[src/rtl/result_display_ctrl.sv]
// Multi-digit result history with a time-multiplexed 7-segment driver,
// a debounced history/status mode switch and a free-running heartbeat.
module result_display_ctrl #(
    parameter int unsigned NUM_DIGITS      = 4,
    parameter int unsigned SCAN_DIV        = 1000,
    parameter int unsigned HB_DIV          = 25000000,
    parameter int unsigned DEBOUNCE_CYCLES = 16,
    parameter bit          ACTIVE_LOW      = 1'b1
) (
    input  logic                              clk,
    input  logic                              rst_n,
    input  logic                              result_valid,
    input  logic [3:0]                        result_in,
    input  logic [3:0]                        status_code,
    input  logic                              clear,
    input  logic                              mode_sw,
    output logic [6:0]                        seg,
    output logic [NUM_DIGITS-1:0]             an,
    output logic                              heartbeat,
    output logic [$clog2(NUM_DIGITS+1)-1:0]   history_count
);

    localparam int unsigned IDXW = (NUM_DIGITS > 1) ? $clog2(NUM_DIGITS) : 1;
    localparam int unsigned PSW  = $clog2(SCAN_DIV);
    localparam int unsigned HBW  = (HB_DIV > 1) ? $clog2(HB_DIV) : 1;
    localparam int unsigned DBW  = (DEBOUNCE_CYCLES > 1) ? $clog2(DEBOUNCE_CYCLES) : 1;
    localparam int unsigned CNTW = $clog2(NUM_DIGITS+1);

    localparam logic [6:0]            SEG_BLANK = 7'b1111111;
    localparam logic [6:0]            SEG_DASH  = 7'b0111111;
    localparam logic [6:0]            SEG_OFF   = ACTIVE_LOW ? 7'h7F : 7'h00;
    localparam logic [NUM_DIGITS-1:0] AN_OFF    = ACTIVE_LOW ? {NUM_DIGITS{1'b1}} : '0;

    typedef enum logic {
        MODE_HISTORY = 1'b0,
        MODE_STATUS  = 1'b1
    } mode_e;

    // Active-low segment pattern for a hex nibble.
    function automatic logic [6:0] hex7(input logic [3:0] v);
        logic [6:0] s;
        case (v)
            4'h0:    s = 7'b1000000;
            4'h1:    s = 7'b1111001;
            4'h2:    s = 7'b0100100;
            4'h3:    s = 7'b0110000;
            4'h4:    s = 7'b0011001;
            4'h5:    s = 7'b0010010;
            4'h6:    s = 7'b0000010;
            4'h7:    s = 7'b1111000;
            4'h8:    s = 7'b0000000;
            4'h9:    s = 7'b0010000;
            4'hA:    s = 7'b0001000;
            4'hB:    s = 7'b0000011;
            4'hC:    s = 7'b1000110;
            4'hD:    s = 7'b0100001;
            4'hE:    s = 7'b0000110;
            default: s = 7'b0001110;
        endcase
        return s;
    endfunction

    // ---------------- mode switch synchronizer + debounce ----------------
    logic           sw_meta_q, sw_sync_q;
    logic [DBW-1:0] db_cnt_q, db_cnt_d;
    mode_e          mode_q, mode_d;

    always_ff @(posedge clk or negedge rst_n) begin
        if (!rst_n) begin
            sw_meta_q <= 1'b0;
            sw_sync_q <= 1'b0;
        end else begin
            sw_meta_q <= mode_sw;
            sw_sync_q <= sw_meta_q;
        end
    end

    always_ff @(posedge clk or negedge rst_n) begin
        if (!rst_n) begin
            mode_q   <= MODE_HISTORY;
            db_cnt_q <= '0;
        end else begin
            mode_q   <= mode_d;
            db_cnt_q <= db_cnt_d;
        end
    end

    always_comb begin
        mode_d   = mode_q;
        db_cnt_d = '0;
        if (sw_sync_q != logic'(mode_q)) begin
            if (db_cnt_q == DBW'(DEBOUNCE_CYCLES-1)) begin
                mode_d   = (mode_q == MODE_HISTORY) ? MODE_STATUS : MODE_HISTORY;
                db_cnt_d = '0;
            end else begin
                db_cnt_d = db_cnt_q + 1'b1;
            end
        end
    end

    // ---------------- result history ----------------
    logic [3:0]            ent_q [NUM_DIGITS];
    logic [3:0]            ent_d [NUM_DIGITS];
    logic [NUM_DIGITS-1:0] vld_q, vld_d, vld_base;
    logic [CNTW-1:0]       cnt_q, cnt_d, cnt_base;

    always_ff @(posedge clk or negedge rst_n) begin
        if (!rst_n) begin
            for (int unsigned i = 0; i < NUM_DIGITS; i++) begin
                ent_q[i] <= '0;
            end
            vld_q <= '0;
            cnt_q <= '0;
        end else begin
            ent_q <= ent_d;
            vld_q <= vld_d;
            cnt_q <= cnt_d;
        end
    end

    // clear is applied to the base state first so a simultaneous load lands in an empty history
    always_comb begin
        vld_base = clear ? '0 : vld_q;
        cnt_base = clear ? '0 : cnt_q;
        ent_d    = ent_q;
        vld_d    = vld_base;
        cnt_d    = cnt_base;
        if (result_valid) begin
            ent_d[0] = result_in;
            vld_d[0] = 1'b1;
            for (int unsigned i = 1; i < NUM_DIGITS; i++) begin
                ent_d[i] = ent_q[i-1];
                vld_d[i] = vld_base[i-1];
            end
            if (cnt_base != CNTW'(NUM_DIGITS)) begin
                cnt_d = cnt_base + 1'b1;
            end
        end
    end

    // ---------------- digit scan ----------------
    logic [PSW-1:0]  presc_q, presc_d;
    logic [IDXW-1:0] idx_q, idx_d;

    always_ff @(posedge clk or negedge rst_n) begin
        if (!rst_n) begin
            presc_q <= '0;
            idx_q   <= '0;
        end else begin
            presc_q <= presc_d;
            idx_q   <= idx_d;
        end
    end

    always_comb begin
        presc_d = presc_q + 1'b1;
        idx_d   = idx_q;
        if (presc_q == PSW'(SCAN_DIV-1)) begin
            presc_d = '0;
            idx_d   = (idx_q == IDXW'(NUM_DIGITS-1)) ? '0 : idx_q + 1'b1;
        end
    end

    // ---------------- output register ----------------
    logic [6:0]            seg_q, seg_d, seg_al;
    logic [NUM_DIGITS-1:0] an_q, an_d, an_al;
    logic [3:0]            sel_val;
    logic                  sel_vld;

    assign sel_val = ent_q[idx_q];
    assign sel_vld = vld_q[idx_q];

    always_comb begin
        an_al = '1;
        for (int unsigned i = 0; i < NUM_DIGITS; i++) begin
            if (idx_q == IDXW'(i)) begin
                an_al[i] = 1'b0;
            end
        end

        seg_al = SEG_BLANK;
        if (mode_q == MODE_STATUS) begin
            if (idx_q == '0) begin
                seg_al = hex7(status_code);
            end
        end else if (sel_vld) begin
            seg_al = (sel_val > 4'd9) ? SEG_DASH : hex7(sel_val);
        end

        seg_d = ACTIVE_LOW ? seg_al : ~seg_al;
        an_d  = ACTIVE_LOW ? an_al  : ~an_al;
    end

    always_ff @(posedge clk or negedge rst_n) begin
        if (!rst_n) begin
            seg_q <= SEG_OFF;
            an_q  <= AN_OFF;
        end else begin
            seg_q <= seg_d;
            an_q  <= an_d;
        end
    end

    // ---------------- heartbeat ----------------
    logic [HBW-1:0] hb_cnt_q, hb_cnt_d;
    logic           hb_q, hb_d;

    always_ff @(posedge clk or negedge rst_n) begin
        if (!rst_n) begin
            hb_cnt_q <= '0;
            hb_q     <= 1'b0;
        end else begin
            hb_cnt_q <= hb_cnt_d;
            hb_q     <= hb_d;
        end
    end

    always_comb begin
        hb_cnt_d = hb_cnt_q + 1'b1;
        hb_d     = hb_q;
        if (hb_cnt_q == HBW'(HB_DIV-1)) begin
            hb_cnt_d = '0;
            hb_d     = ~hb_q;
        end
    end

    assign seg           = seg_q;
    assign an            = an_q;
    assign heartbeat     = hb_q;
    assign history_count = cnt_q;

endmodule

[config.mk]
export PLATFORM = asap7
export DESIGN_NAME = result_display_ctrl
export DESIGN_NICKNAME = d
export VERILOG_FILES = /design/src/rtl/result_display_ctrl.sv
export SDC_FILE = /design/constraint.sdc
export NUM_CORES = 1
export LEC_CHECK = 0
export BUFFER_PORTS_ARGS = -buffer_cell BUFx4_ASAP7_75t_R
export CORE_MARGIN = 0.5
export CORE_UTILIZATION = 45
export CORNER = TC
export DETAILED_ROUTE_END_ITERATION = 6
export HOLD_SLACK_MARGIN = 10.0
export PLACE_DENSITY = 0.63
export SYNTH_ARGS = -nofsm -noshare
export SYNTH_HDL_FRONTEND = slang
export SYNTH_SLANG_ARGS = --single-unit
export TNS_END_PERCENT = 30
[constraint.sdc]
# times in ps, capacitances in fF
create_clock -name clk -period 360 [get_ports clk]
set_input_delay 18 -clock clk [delete_from_list [all_inputs] [get_ports clk]]
set_output_delay 18 -clock clk [all_outputs]
set_load 1 [all_outputs]
==> impl_metrics.ini, run 1 <==
[floorplanning]
design.portCount = 28
core_area_sq_um = 125
die_area_sq_um = 153
fp-row-count = 41
die_h_microns = 12.4
initial_core_utilization_pct = 46.4
die_w_microns = 12.4

[route]
drt_iter0_markers = 118
drt_first_pass_iters = 4
vias = 3734
wl_per_cell_microns = 1.49
vias_per_cell = 6.19
drt_wl_total_microns = 900
remaining_drc_errors = 0
ant_nets = 0

[layout]
antenna_cells = 0
design.final.nets = 529
fin_area_sq_um = 69.9
area_growth_pct = 20.6
final_layout_size_suffix_gt1_share_pct = 34.0

[global_routing]
global_route.overflow_total = 0
first_pass_grt_wire_length_microns = 1520
grt_use_total_pct = 7.77
vias_in_the_first_global_route = 3407
grt_max_degree = 72

[synth]
yosysTopAreaCell = DFFASRHQNx1
post_synth_num_cell_types = 27
syn_area_per_cell_sq_um = 0.151
synth_cells = 383
post_synth_instance_area_sq_um = 58.0
synth_largest_type_area_fraction_pct = 51.6
synthMostInstantiatedCell = DFFASRHQNx1
ys_seq_elements = 79
share_of_the_yosys_chip_area_belonging_to_registers_pct = 51.6
ys.warnings.count = 1
ys_top_cells_by_area = DFFASRHQNx1, NAND2x1, OA21x2
top_cells_by_count_synth = DFFASRHQNx1, INVx1, NAND2x1
postSynth.asyncResetShare_pct = 100
synth_flop_cell = DFFASRHQNx1

[clock_tree]
postCtsSetupBuffers = 0
number_of_buffers_on_the_longest_clock_path = 2
clock_sink_count = 79
cts_max_level = 3
clkSlewWorstSetupHoldPaths_ps = 26
tritoncts = done
cts_root_buffer = BUFx4
cts_inserted_buffers = 9
clock_latency_of_the_later_clocked_register_in_the_worst_skew_pair_ps = 65

[timing]
grt_setup_unrepaired = no
layout_worst_path_cycle_share_pct = 93.5
whs_ps = 14.3
timing.final.hold_violations = 0
finalSetupViolCount = 0
period_needed_ps = 337
worst-slew-pin-transition_ps = 220
max_freq_ghz = 2.97
slew_violations = 0
worst_slew_margin_rel_pct = 31.2
skew_ps = 5.25
timing.setup.tns_ps = 0

[critical_path]
crit_path_max_fanout = 7
worst-setup-path-type = flip-flop to flip-flop
crit_required_ps = 407
worst_setup_path_end_kind = flip-flop
critPathArrivalTime_ps = 383
critPathLaunchType = flip-flop

[pwr]
leakagePower_nw = 49.5
total_chip_power_w = 0.000455
power_per_cell_area_nw_per_um2 = 6510
vdd_drop_max_mv = 4.02

[placement]
gp_congestion = 0.532
detailed_place.area_sq_um = 66.1
dp.final_hpwl_microns = 609
port_buffers = 27

[worst_hold_path]
path_type_of_the_worst_min_delay_path = input port to async pin

[job]
max_cap_violations = 0

[status]
outcome = finished clean
registers in the layout (all words and copies together), names as in the netlist:
register,count
vld_q,4
hb_cnt_q,25
mode_q,1
sw_sync_q,1
history_count,3
heartbeat,1
an,4
ent_q,16
sw_meta_q,1
seg,7
presc_q,10
idx_q,2
db_cnt_q,4
report_power, final:
part | switching (W) | internal (W) | leakage, nW
registers | 0.00000801 | 0.000195 | 13.1
logic | 0.0000401 | 0.0000418 | 34.2
clock network | 0.0000949 | 0.0000755 | 2.21
total | 0.000143 | 0.000312 | 49.5
routing by layer:
| metal | global-route usage [%] | up-vias | part of all wire, % | wire length (microns) |
|---|---|---|---|---|
| M6 | 0 | 0 | 0 | 0 |
| M5 | 3.06 | 0 | 2.7 | 24 |
| M3 | 14.8 | 122 | 50 | 448 |
| M2 | 18.4 | 2127 | 42 | 382 |
| M4 | 2.30 | 25 | 5.0 | 45 |
| M7 | 0 | - | 0 | 0 |
| M1 | - | 1460 | - | - |
final cells by class:
type                            instances  area [sq um]
Sequential cell                        79          29.9
Timing Repair Buffer                   58          5.16
Clock buffer                           11          1.33
Clock inverter                          5         0.656
Multi-Input combinational cell        243          25.0
Tap cell                               82          2.39
Fill cell                             686          55.0
Inverter                               46          2.01
Tie cell                               79          3.46
logic make-up (layout without fill, tap and decap cells):
kind of cell,count (synthesis),in the layout,share of synthesized area [%]
simple gates,141,141,21.9
compound gates,79,79,14.8
flops,79,79,51.6
buf+inv,60,120,5.23
xor+xnor,23,23,6.36
other cells,1,79,0.0754
worst max-delay path, cell delays in order, from the launching register on:
cell and delay [ps]:
DFFASRHQNx1 69, OR5x2 59, OR3x1 39, OR4x2 60, OR3x1 45, OAI21x1 16
AND3x2 29
worst paths after layout:
check | from | endpoint | slack (ps) | cells after the start
worst min register to register | sw_meta_q$_DFF_PN0_ | sw_sync_q$_DFF_PN0_ | 48 | 1
max in group asynchronous | rst_n | an[1]$_DFF_PN1_ | 248 | 3
min in group clk | status_code[2] | seg[6]$_DFF_PN1_ | 16 | 3
worst min-delay path | rst_n | mode_q$_DFFE_PN0P_ | 14 | 3
worst max register to register | hb_cnt_q[3]$_DFF_PN0_ | hb_cnt_q[24]$_DFF_PN0_ | 23 | 6
worst max-delay path | hb_cnt_q[3]$_DFF_PN0_ | hb_cnt_q[24]$_DFF_PN0_ | 23 | 6
cells in the final DEF, fill, tap and decap left out, drive strengths merged, types with 8 or more instances in the layout:
| master | count |
|---|---|
| AND2 | 19 |
| AND3 | 21 |
| AO21 | 16 |
| BUF | 69 |
| DFFASRHQN | 79 |
| INV | 50 |
| NAND2 | 40 |
| NOR2 | 11 |
| OA21 | 24 |
| OA211 | 15 |
| OAI21 | 14 |
| OR2 | 14 |
| OR3 | 22 |
| OR4 | 8 |
| TIEHI | 79 |
| XNOR2 | 10 |
| XOR2 | 13 |
through the flow:
stage                     cells  util (%)  worst slack (ps)
after detailed placement    562      52.9              27.1
after floorplan             461         -              13.8
after CTS                   602      55.9              23.0
after global placement      562      52.9              29.7
after global routing        603      56.0              14.2
final                       603      56.0              23.5
what timing repair did:
action / in CTS / in global routing
hold buffers: 24 / 1
hold endpoints to repair: 86 / 1
gates resized for setup: 0 / 0
Power figures use the tool's default switching activity.
==> inputs of run 2 (changes only) <==
--- a/config.mk
+++ b/config.mk
@@ -6,7 +6,6 @@
 export NUM_CORES = 1
 export LEC_CHECK = 0
 export BUFFER_PORTS_ARGS = -buffer_cell BUFx4_ASAP7_75t_R
-export CORE_MARGIN = 0.5
 export CORE_UTILIZATION = 45
 export CORNER = TC
 export DETAILED_ROUTE_END_ITERATION = 6
==> constraint.sdc (replaced) <==
# times in ps, capacitances in fF
create_clock -name clk -period 360 [get_ports clk]
set_input_delay 18 -clock clk [delete_from_list [all_inputs] [get_ports clk]]
set_output_delay 18 -clock clk [all_outputs]
set_load 10 [all_outputs]
==> impl_metrics.ini, run 2 (synthesis gave the netlist of run 1 again) <==
[clock_tree]
cts_root_buffer = BUFx4
cts_repair_resize_count = 0
cts_inserted_buffers = 9
clock_sink_count = 79
tritoncts = done
number_of_buffers_on_the_longest_clock_path = 2
clkSlewWorstSetupHoldPaths_ps = 24
cts_max_level = 3
clock_latency_of_the_later_clocked_register_in_the_worst_skew_pair_ps = 65

[critical_path]
critPathSlowestCell = DFFASRHQNx1
timing.critical_path.mode_cell = OR3x1
critPathLaunchType = flip-flop
crit_required_ps = 406
timing.reg2reg.setup_slack_ps = 24
worst-setup-path-type = flip-flop to flip-flop
cells_along_the_critical_path = OR5x2, OR3x1, OR4x2, OR3x1, OAI21x1, AND3x2
worst_setup_path_end_kind = flip-flop
r2r-start = hb_cnt_q[3]$_DFF_PN0_
worstSetupStartpoint = hb_cnt_q[3]$_DFF_PN0_
crit_path_end = hb_cnt_q[24]$_DFF_PN0_
r2r_cells = 6
reg2reg_to = hb_cnt_q[24]$_DFF_PN0_
crit_path_max_fanout = 7
critPathArrivalTime_ps = 382
largest_stage_delay_on_the_critical_path_ps = 69

[timing]
layout_worst_path_cycle_share_pct = 93.3
max_freq_ghz = 2.98
timing.final.hold_violations = 0
worst_slew_margin_rel_pct = 41.0
skew_ps = 5.12
timing.setup.tns_ps = 0
grt_setup_unrepaired = no
worst-slew-pin-transition_ps = 189
slew_violations = 0
finalSetupViolCount = 0
period_needed_ps = 336

[pwr]
sequentialPowerShare_pct = 44.3
sw_pwr_w = 0.000151
swShare_pct = 33.0
clkPwrFrac_pct = 34.7
intPower_w = 0.000306
vdd_drop_max_mv = 4.25
pwr-share-comb_pct = 21.0
leakagePower_nw = 49.3
power_per_cell_area_nw_per_um2 = 6570
total_chip_power_w = 0.000457

[job]
max_cap_violations = 0

[route]
drt_first_pass_iters = 2
remaining_drc_errors = 0
vias_per_cell = 6.04
drt_iter0_markers = 41
wl_per_cell_microns = 1.47
ant_nets = 0
vias = 3635
drt_wl_total_microns = 885

[layout]
registers.top_by_ff_count = hb_cnt_q
reg.largest.list = hb_cnt_q: 25 flops, ent_q: 16 flops, presc_q: 10 flops
mostFrequentLayoutCells = DFFASRHQNx1, TIEHIx1, INVx1, NAND2x1, BUFx4
design.final.nets = 529
area_growth_pct = 20.0
antenna_cells = 0
final_layout_size_suffix_gt1_share_pct = 33.8
largest_register_ffs = 25

[placement]
dp.final_hpwl_microns = 611
port_buffers = 27
gp_congestion = 0.502

[global_routing]
vias_in_the_first_global_route = 3332
first_pass_grt_wire_length_microns = 1510
grt_max_degree = 63
grt_use_total_pct = 6.50
global_route.overflow_total = 0

[floorplanning]
core_area_sq_um = 125
die_h_microns = 13.4
design.portCount = 28
die_area_sq_um = 178
die_w_microns = 13.4
fp-row-count = 41
initial_core_utilization_pct = 46.4

[status]
outcome = finished clean

[worst_hold_path]
path_type_of_the_worst_min_delay_path = input port to flip-flop
==> run 2: how the worst min path moves through the flow <==
| stage | start | cells past startpoint | slack [ps] | end |
|---|---|---|---|---|
| after floorplan | rst_n | 0 | -9 | an[0]$_DFF_PN1_ |
| after global placement | mode_sw | 1 | 31 | sw_meta_q$_DFF_PN0_ |
| after detailed placement | mode_sw | 1 | 31 | sw_meta_q$_DFF_PN0_ |
| after CTS | mode_sw | 4 | 10 | sw_meta_q$_DFF_PN0_ |
| after global routing | status_code[0] | 3 | 10 | seg[1]$_DFF_PN1_ |
| final | status_code[0] | 3 | 15 | seg[1]$_DFF_PN1_ |
==> run 2: what timing repair did <==
| item | 4_1_cts | 5_1_grt |
|---|---|---|
| hold buffers | 23 | 2 |
| setup buffers | 0 | 0 |
| endpoints found under the hold margin | 86 | 10 |
| setup endpoints to repair | 0 | 0 |
==> run 2: power by group through the flow <==
stage          sequential [W]  combinational [W]  clock (W)
6_report             0.000203          0.0000960   0.000159
5_1_grt              0.000203           0.000101   0.000170
4_1_cts              0.000203          0.0000959   0.000163
3_5_place_dp         0.000208          0.0000911          0
3_3_place_gp         0.000208          0.0000904          0
2_1_floorplan        0.000208          0.0000720          0
==> run 2: critical path: cells and delay by family (launching register included) <==
| kind | cells | cell delay, ps |
|---|---|---|
| DFF | 1 | 69 |
| AOI/OAI and AO/OA | 1 | 16 |
| and+or+nand+nor | 5 | 233 |
==> run 2: per-layer routing <==
metal / vias up / GRT usage (%) / routed length (microns)
M1: 1459 / - / -
M3: 100 / 12.9 / 450
M7: - / 0 / 0
M4: 22 / 2.44 / 47
M2: 2054 / 14.5 / 366
M6: 0 / 0 / 0
M5: 0 / 2.20 / 21
==> run 2: layout make-up <==
type | count | area (sq um)
Clock inverter | 4 | 0.365
Fill cell | 679 | 55.4
Clock buffer | 11 | 1.27
Timing Repair Buffer | 58 | 5.16
Tap cell | 82 | 2.39
Multi-Input combinational cell | 243 | 25.0
Inverter | 46 | 2.01
Sequential cell | 79 | 29.9
Tie cell | 79 | 3.46
==> run 2: through the flow <==
step / worst slack (ps) / cell area [sq um] / util [%] / hold slack (ps) / cells
3_3_place_gp: 30.3 / 66.1 / 52.9 / 30.9 / 562
6_report: 24.1 / 69.6 / 55.7 / 15.0 / 602
3_5_place_dp: 27.4 / 66.1 / 52.9 / 30.7 / 562
5_1_grt: 13.5 / 69.6 / 55.7 / 10.3 / 602
2_1_floorplan: 13.8 / 61.4 / - / -8.67 / 461
4_1_cts: 23.9 / 69.4 / 55.6 / 10.2 / 600
==> inputs of run 3 (changes only) <==
--- a/config.mk
+++ b/config.mk
@@ -9,6 +9,7 @@
 export CORE_UTILIZATION = 45
 export CORNER = TC
 export DETAILED_ROUTE_END_ITERATION = 6
+export GPL_TIMING_DRIVEN = 0
 export HOLD_SLACK_MARGIN = 10.0
 export PLACE_DENSITY = 0.63
 export SYNTH_ARGS = -nofsm -noshare
==> impl_metrics.ini, run 3 (synthesis gave the netlist of run 1 again) <==
[status]
outcome = finished clean

[layout]
registers.top_by_ff_count = hb_cnt_q
area_growth_pct = 22.1
design.final.nets = 541
mostFrequentLayoutCells = DFFASRHQNx1, TIEHIx1, INVx1, NAND2x1, BUFx2
reg.largest.list = hb_cnt_q: 25 flops, ent_q: 16 flops, presc_q: 10 flops
final_layout_size_suffix_gt1_share_pct = 35.5
finish.cell_count_without_fillers = 615
antenna_cells = 0
largest_register_ffs = 25

[global_routing]
vias_in_the_first_global_route = 3575
grt_max_degree = 66
first_pass_grt_wire_length_microns = 1580
grt_use_total_pct = 6.79
global_route.overflow_total = 0

[route]
ant_nets = 0
drt_iter0_markers = 76
vias_per_cell = 6.07
wl_per_cell_microns = 1.50
drt_wl_total_microns = 920
remaining_drc_errors = 0
drt_first_pass_iters = 4
vias = 3732

[timing]
worst-slew-pin-transition_ps = 195
finalSetupViolCount = 0
max_freq_ghz = 2.88
period_needed_ps = 347
timing.setup.tns_ps = 0
timing.final.ws_setup_ps = 13.1
slew_violations = 0
skew_ps = 5.65
grt_setup_unrepaired = no
worst_slew_margin_rel_pct = 39.0
timing.final.hold_violations = 0
layout_worst_path_cycle_share_pct = 96.4
whs_ps = 22.4

[clock_tree]
cts_repair_resize_count = 0
cts_root_buffer = BUFx4
clock_latency_of_the_later_clocked_register_in_the_worst_skew_pair_ps = 65
cts_max_level = 3
clock_sink_count = 79
cts_inserted_buffers = 9
number_of_buffers_on_the_longest_clock_path = 2
clkSlewWorstSetupHoldPaths_ps = 24
tritoncts = done

[placement]
dp.final_hpwl_microns = 627
dp.cells = 569
port_buffers = 26
pre_cts_ws_ps = -2.30
gp_congestion = 0.494

[floorplanning]
die_w_microns = 13.4
die_area_sq_um = 178
initial_core_utilization_pct = 46.4
fp-row-count = 41
design.portCount = 28
core_area_sq_um = 125
die_h_microns = 13.4

[pwr]
swShare_pct = 30.7
leakagePower_nw = 50.9
sw_pwr_w = 0.000151
power_per_cell_area_nw_per_um2 = 6950
sequentialPowerShare_pct = 41.2
pwr-share-comb_pct = 19.8
clkPwrFrac_pct = 39.0
intPower_w = 0.000341
vdd_drop_max_mv = 4.01

[critical_path]
reg2reg_to = hb_cnt_q[24]$_DFF_PN0_
timing.critical_path.max_delay_family = simple AND/OR/NAND/NOR gates
critPathLaunchType = flip-flop
timing.critical_path.mode_cell = OR3x1
critPathArrivalTime_ps = 394
crit_required_ps = 407
timing.reg2reg.setup_slack_ps = 13
cp_num_buf_inv = 0
r2r-start = hb_cnt_q[2]$_DFF_PN0_
largest_stage_delay_on_the_critical_path_ps = 71
worst_setup_path_end_kind = flip-flop
r2r_cells = 6
cells_along_the_critical_path = OR5x2, OR3x1, OR4x2, OR3x1, OAI21x1, AND3x2
worst-setup-path-type = flip-flop to flip-flop
crit_path_max_fanout = 7
critPathSlowestCell = DFFASRHQNx1

[worst_hold_path]
hold-path-cell-count = 5
hold_path.startpoint = result_valid
path_type_of_the_worst_min_delay_path = input port to flip-flop
worstHoldEndpoint = ent_q[7]$_DFFE_PN0P_

[job]
max_cap_violations = 0
==> run 3: cell types whose count changed in the layout (fill, tap and decap cells not counted), sizes merged <==
cell,previous run,this run
BUF,69,84
INV,50,48
==> run 3: final cells by class <==
type	instances	area (sq um)
fillers	674	54.1
flip-flops and latches	79	29.9
multi-input cells	243	25.0
repair buffers	56	4.91
tie cells	79	3.46
well taps	82	2.39
inverters	46	2.01
clock buffers	14	1.91
plain buffers	14	1.02
clock inverters	2	0.190
==> run 3: repair_timing <==
item                                   in CTS  in global routing
endpoints found under the hold margin      78                  2
setup buffers                               2                  3
hold buffers                               23                  2
pin swaps                                   0                  4
setup endpoints to repair                   2                  2
==> run 3: power by group through the flow <==
stage | Clock [W] | Sequential, W | Combinational [W]
after floorplan | 0 | 0.000208 | 0.0000720
after global placement | 0 | 0.000208 | 0.0000919
after detailed placement | 0 | 0.000208 | 0.0000925
after CTS | 0.000197 | 0.000203 | 0.0000974
after global routing | 0.000205 | 0.000203 | 0.000102
final | 0.000192 | 0.000203 | 0.0000976
==> run 3: metrics by stage <==
step / total power, W / util [%] / instance area, sq um
finish: 0.000493 / 56.7 / 70.8
global route: 0.000511 / 56.7 / 70.8
CTS: 0.000497 / 56.4 / 70.4
detailed placement: 0.000301 / 53.2 / 66.5
global placement: 0.000300 / 53.2 / 66.5
floorplan: 0.000280 / - / 61.4
==> run 3: how the worst max path moves through the flow <==
stage / cells after the start / to / slack [ps] / startpoint
floorplan: 6 / hb_cnt_q[24]$_DFF_PN0_ / 14 / hb_cnt_q[0]$_DFF_PN0_
global placement: 6 / hb_cnt_q[24]$_DFF_PN0_ / -3 / hb_cnt_q[0]$_DFF_PN0_
detailed placement: 6 / hb_cnt_q[24]$_DFF_PN0_ / -2 / hb_cnt_q[0]$_DFF_PN0_
CTS: 6 / hb_cnt_q[24]$_DFF_PN0_ / 4 / hb_cnt_q[3]$_DFF_PN0_
global route: 6 / hb_cnt_q[24]$_DFF_PN0_ / 1 / hb_cnt_q[0]$_DFF_PN0_
finish: 6 / hb_cnt_q[24]$_DFF_PN0_ / 13 / hb_cnt_q[2]$_DFF_PN0_
==> run 3: metal layers <==
layer  GRT usage (%)  wire, microns
M2              15.2            375
M3              13.4            462
M4              2.73             61
M5              2.18             20
M6                 0              0
M7                 0              0
==> run 3: tightest hold or removal path, stage by stage <==
cell,delay [ps]
BUFx2,15
BUFx4,25
INVx1,19
NAND2x1,11
OA21x2,16
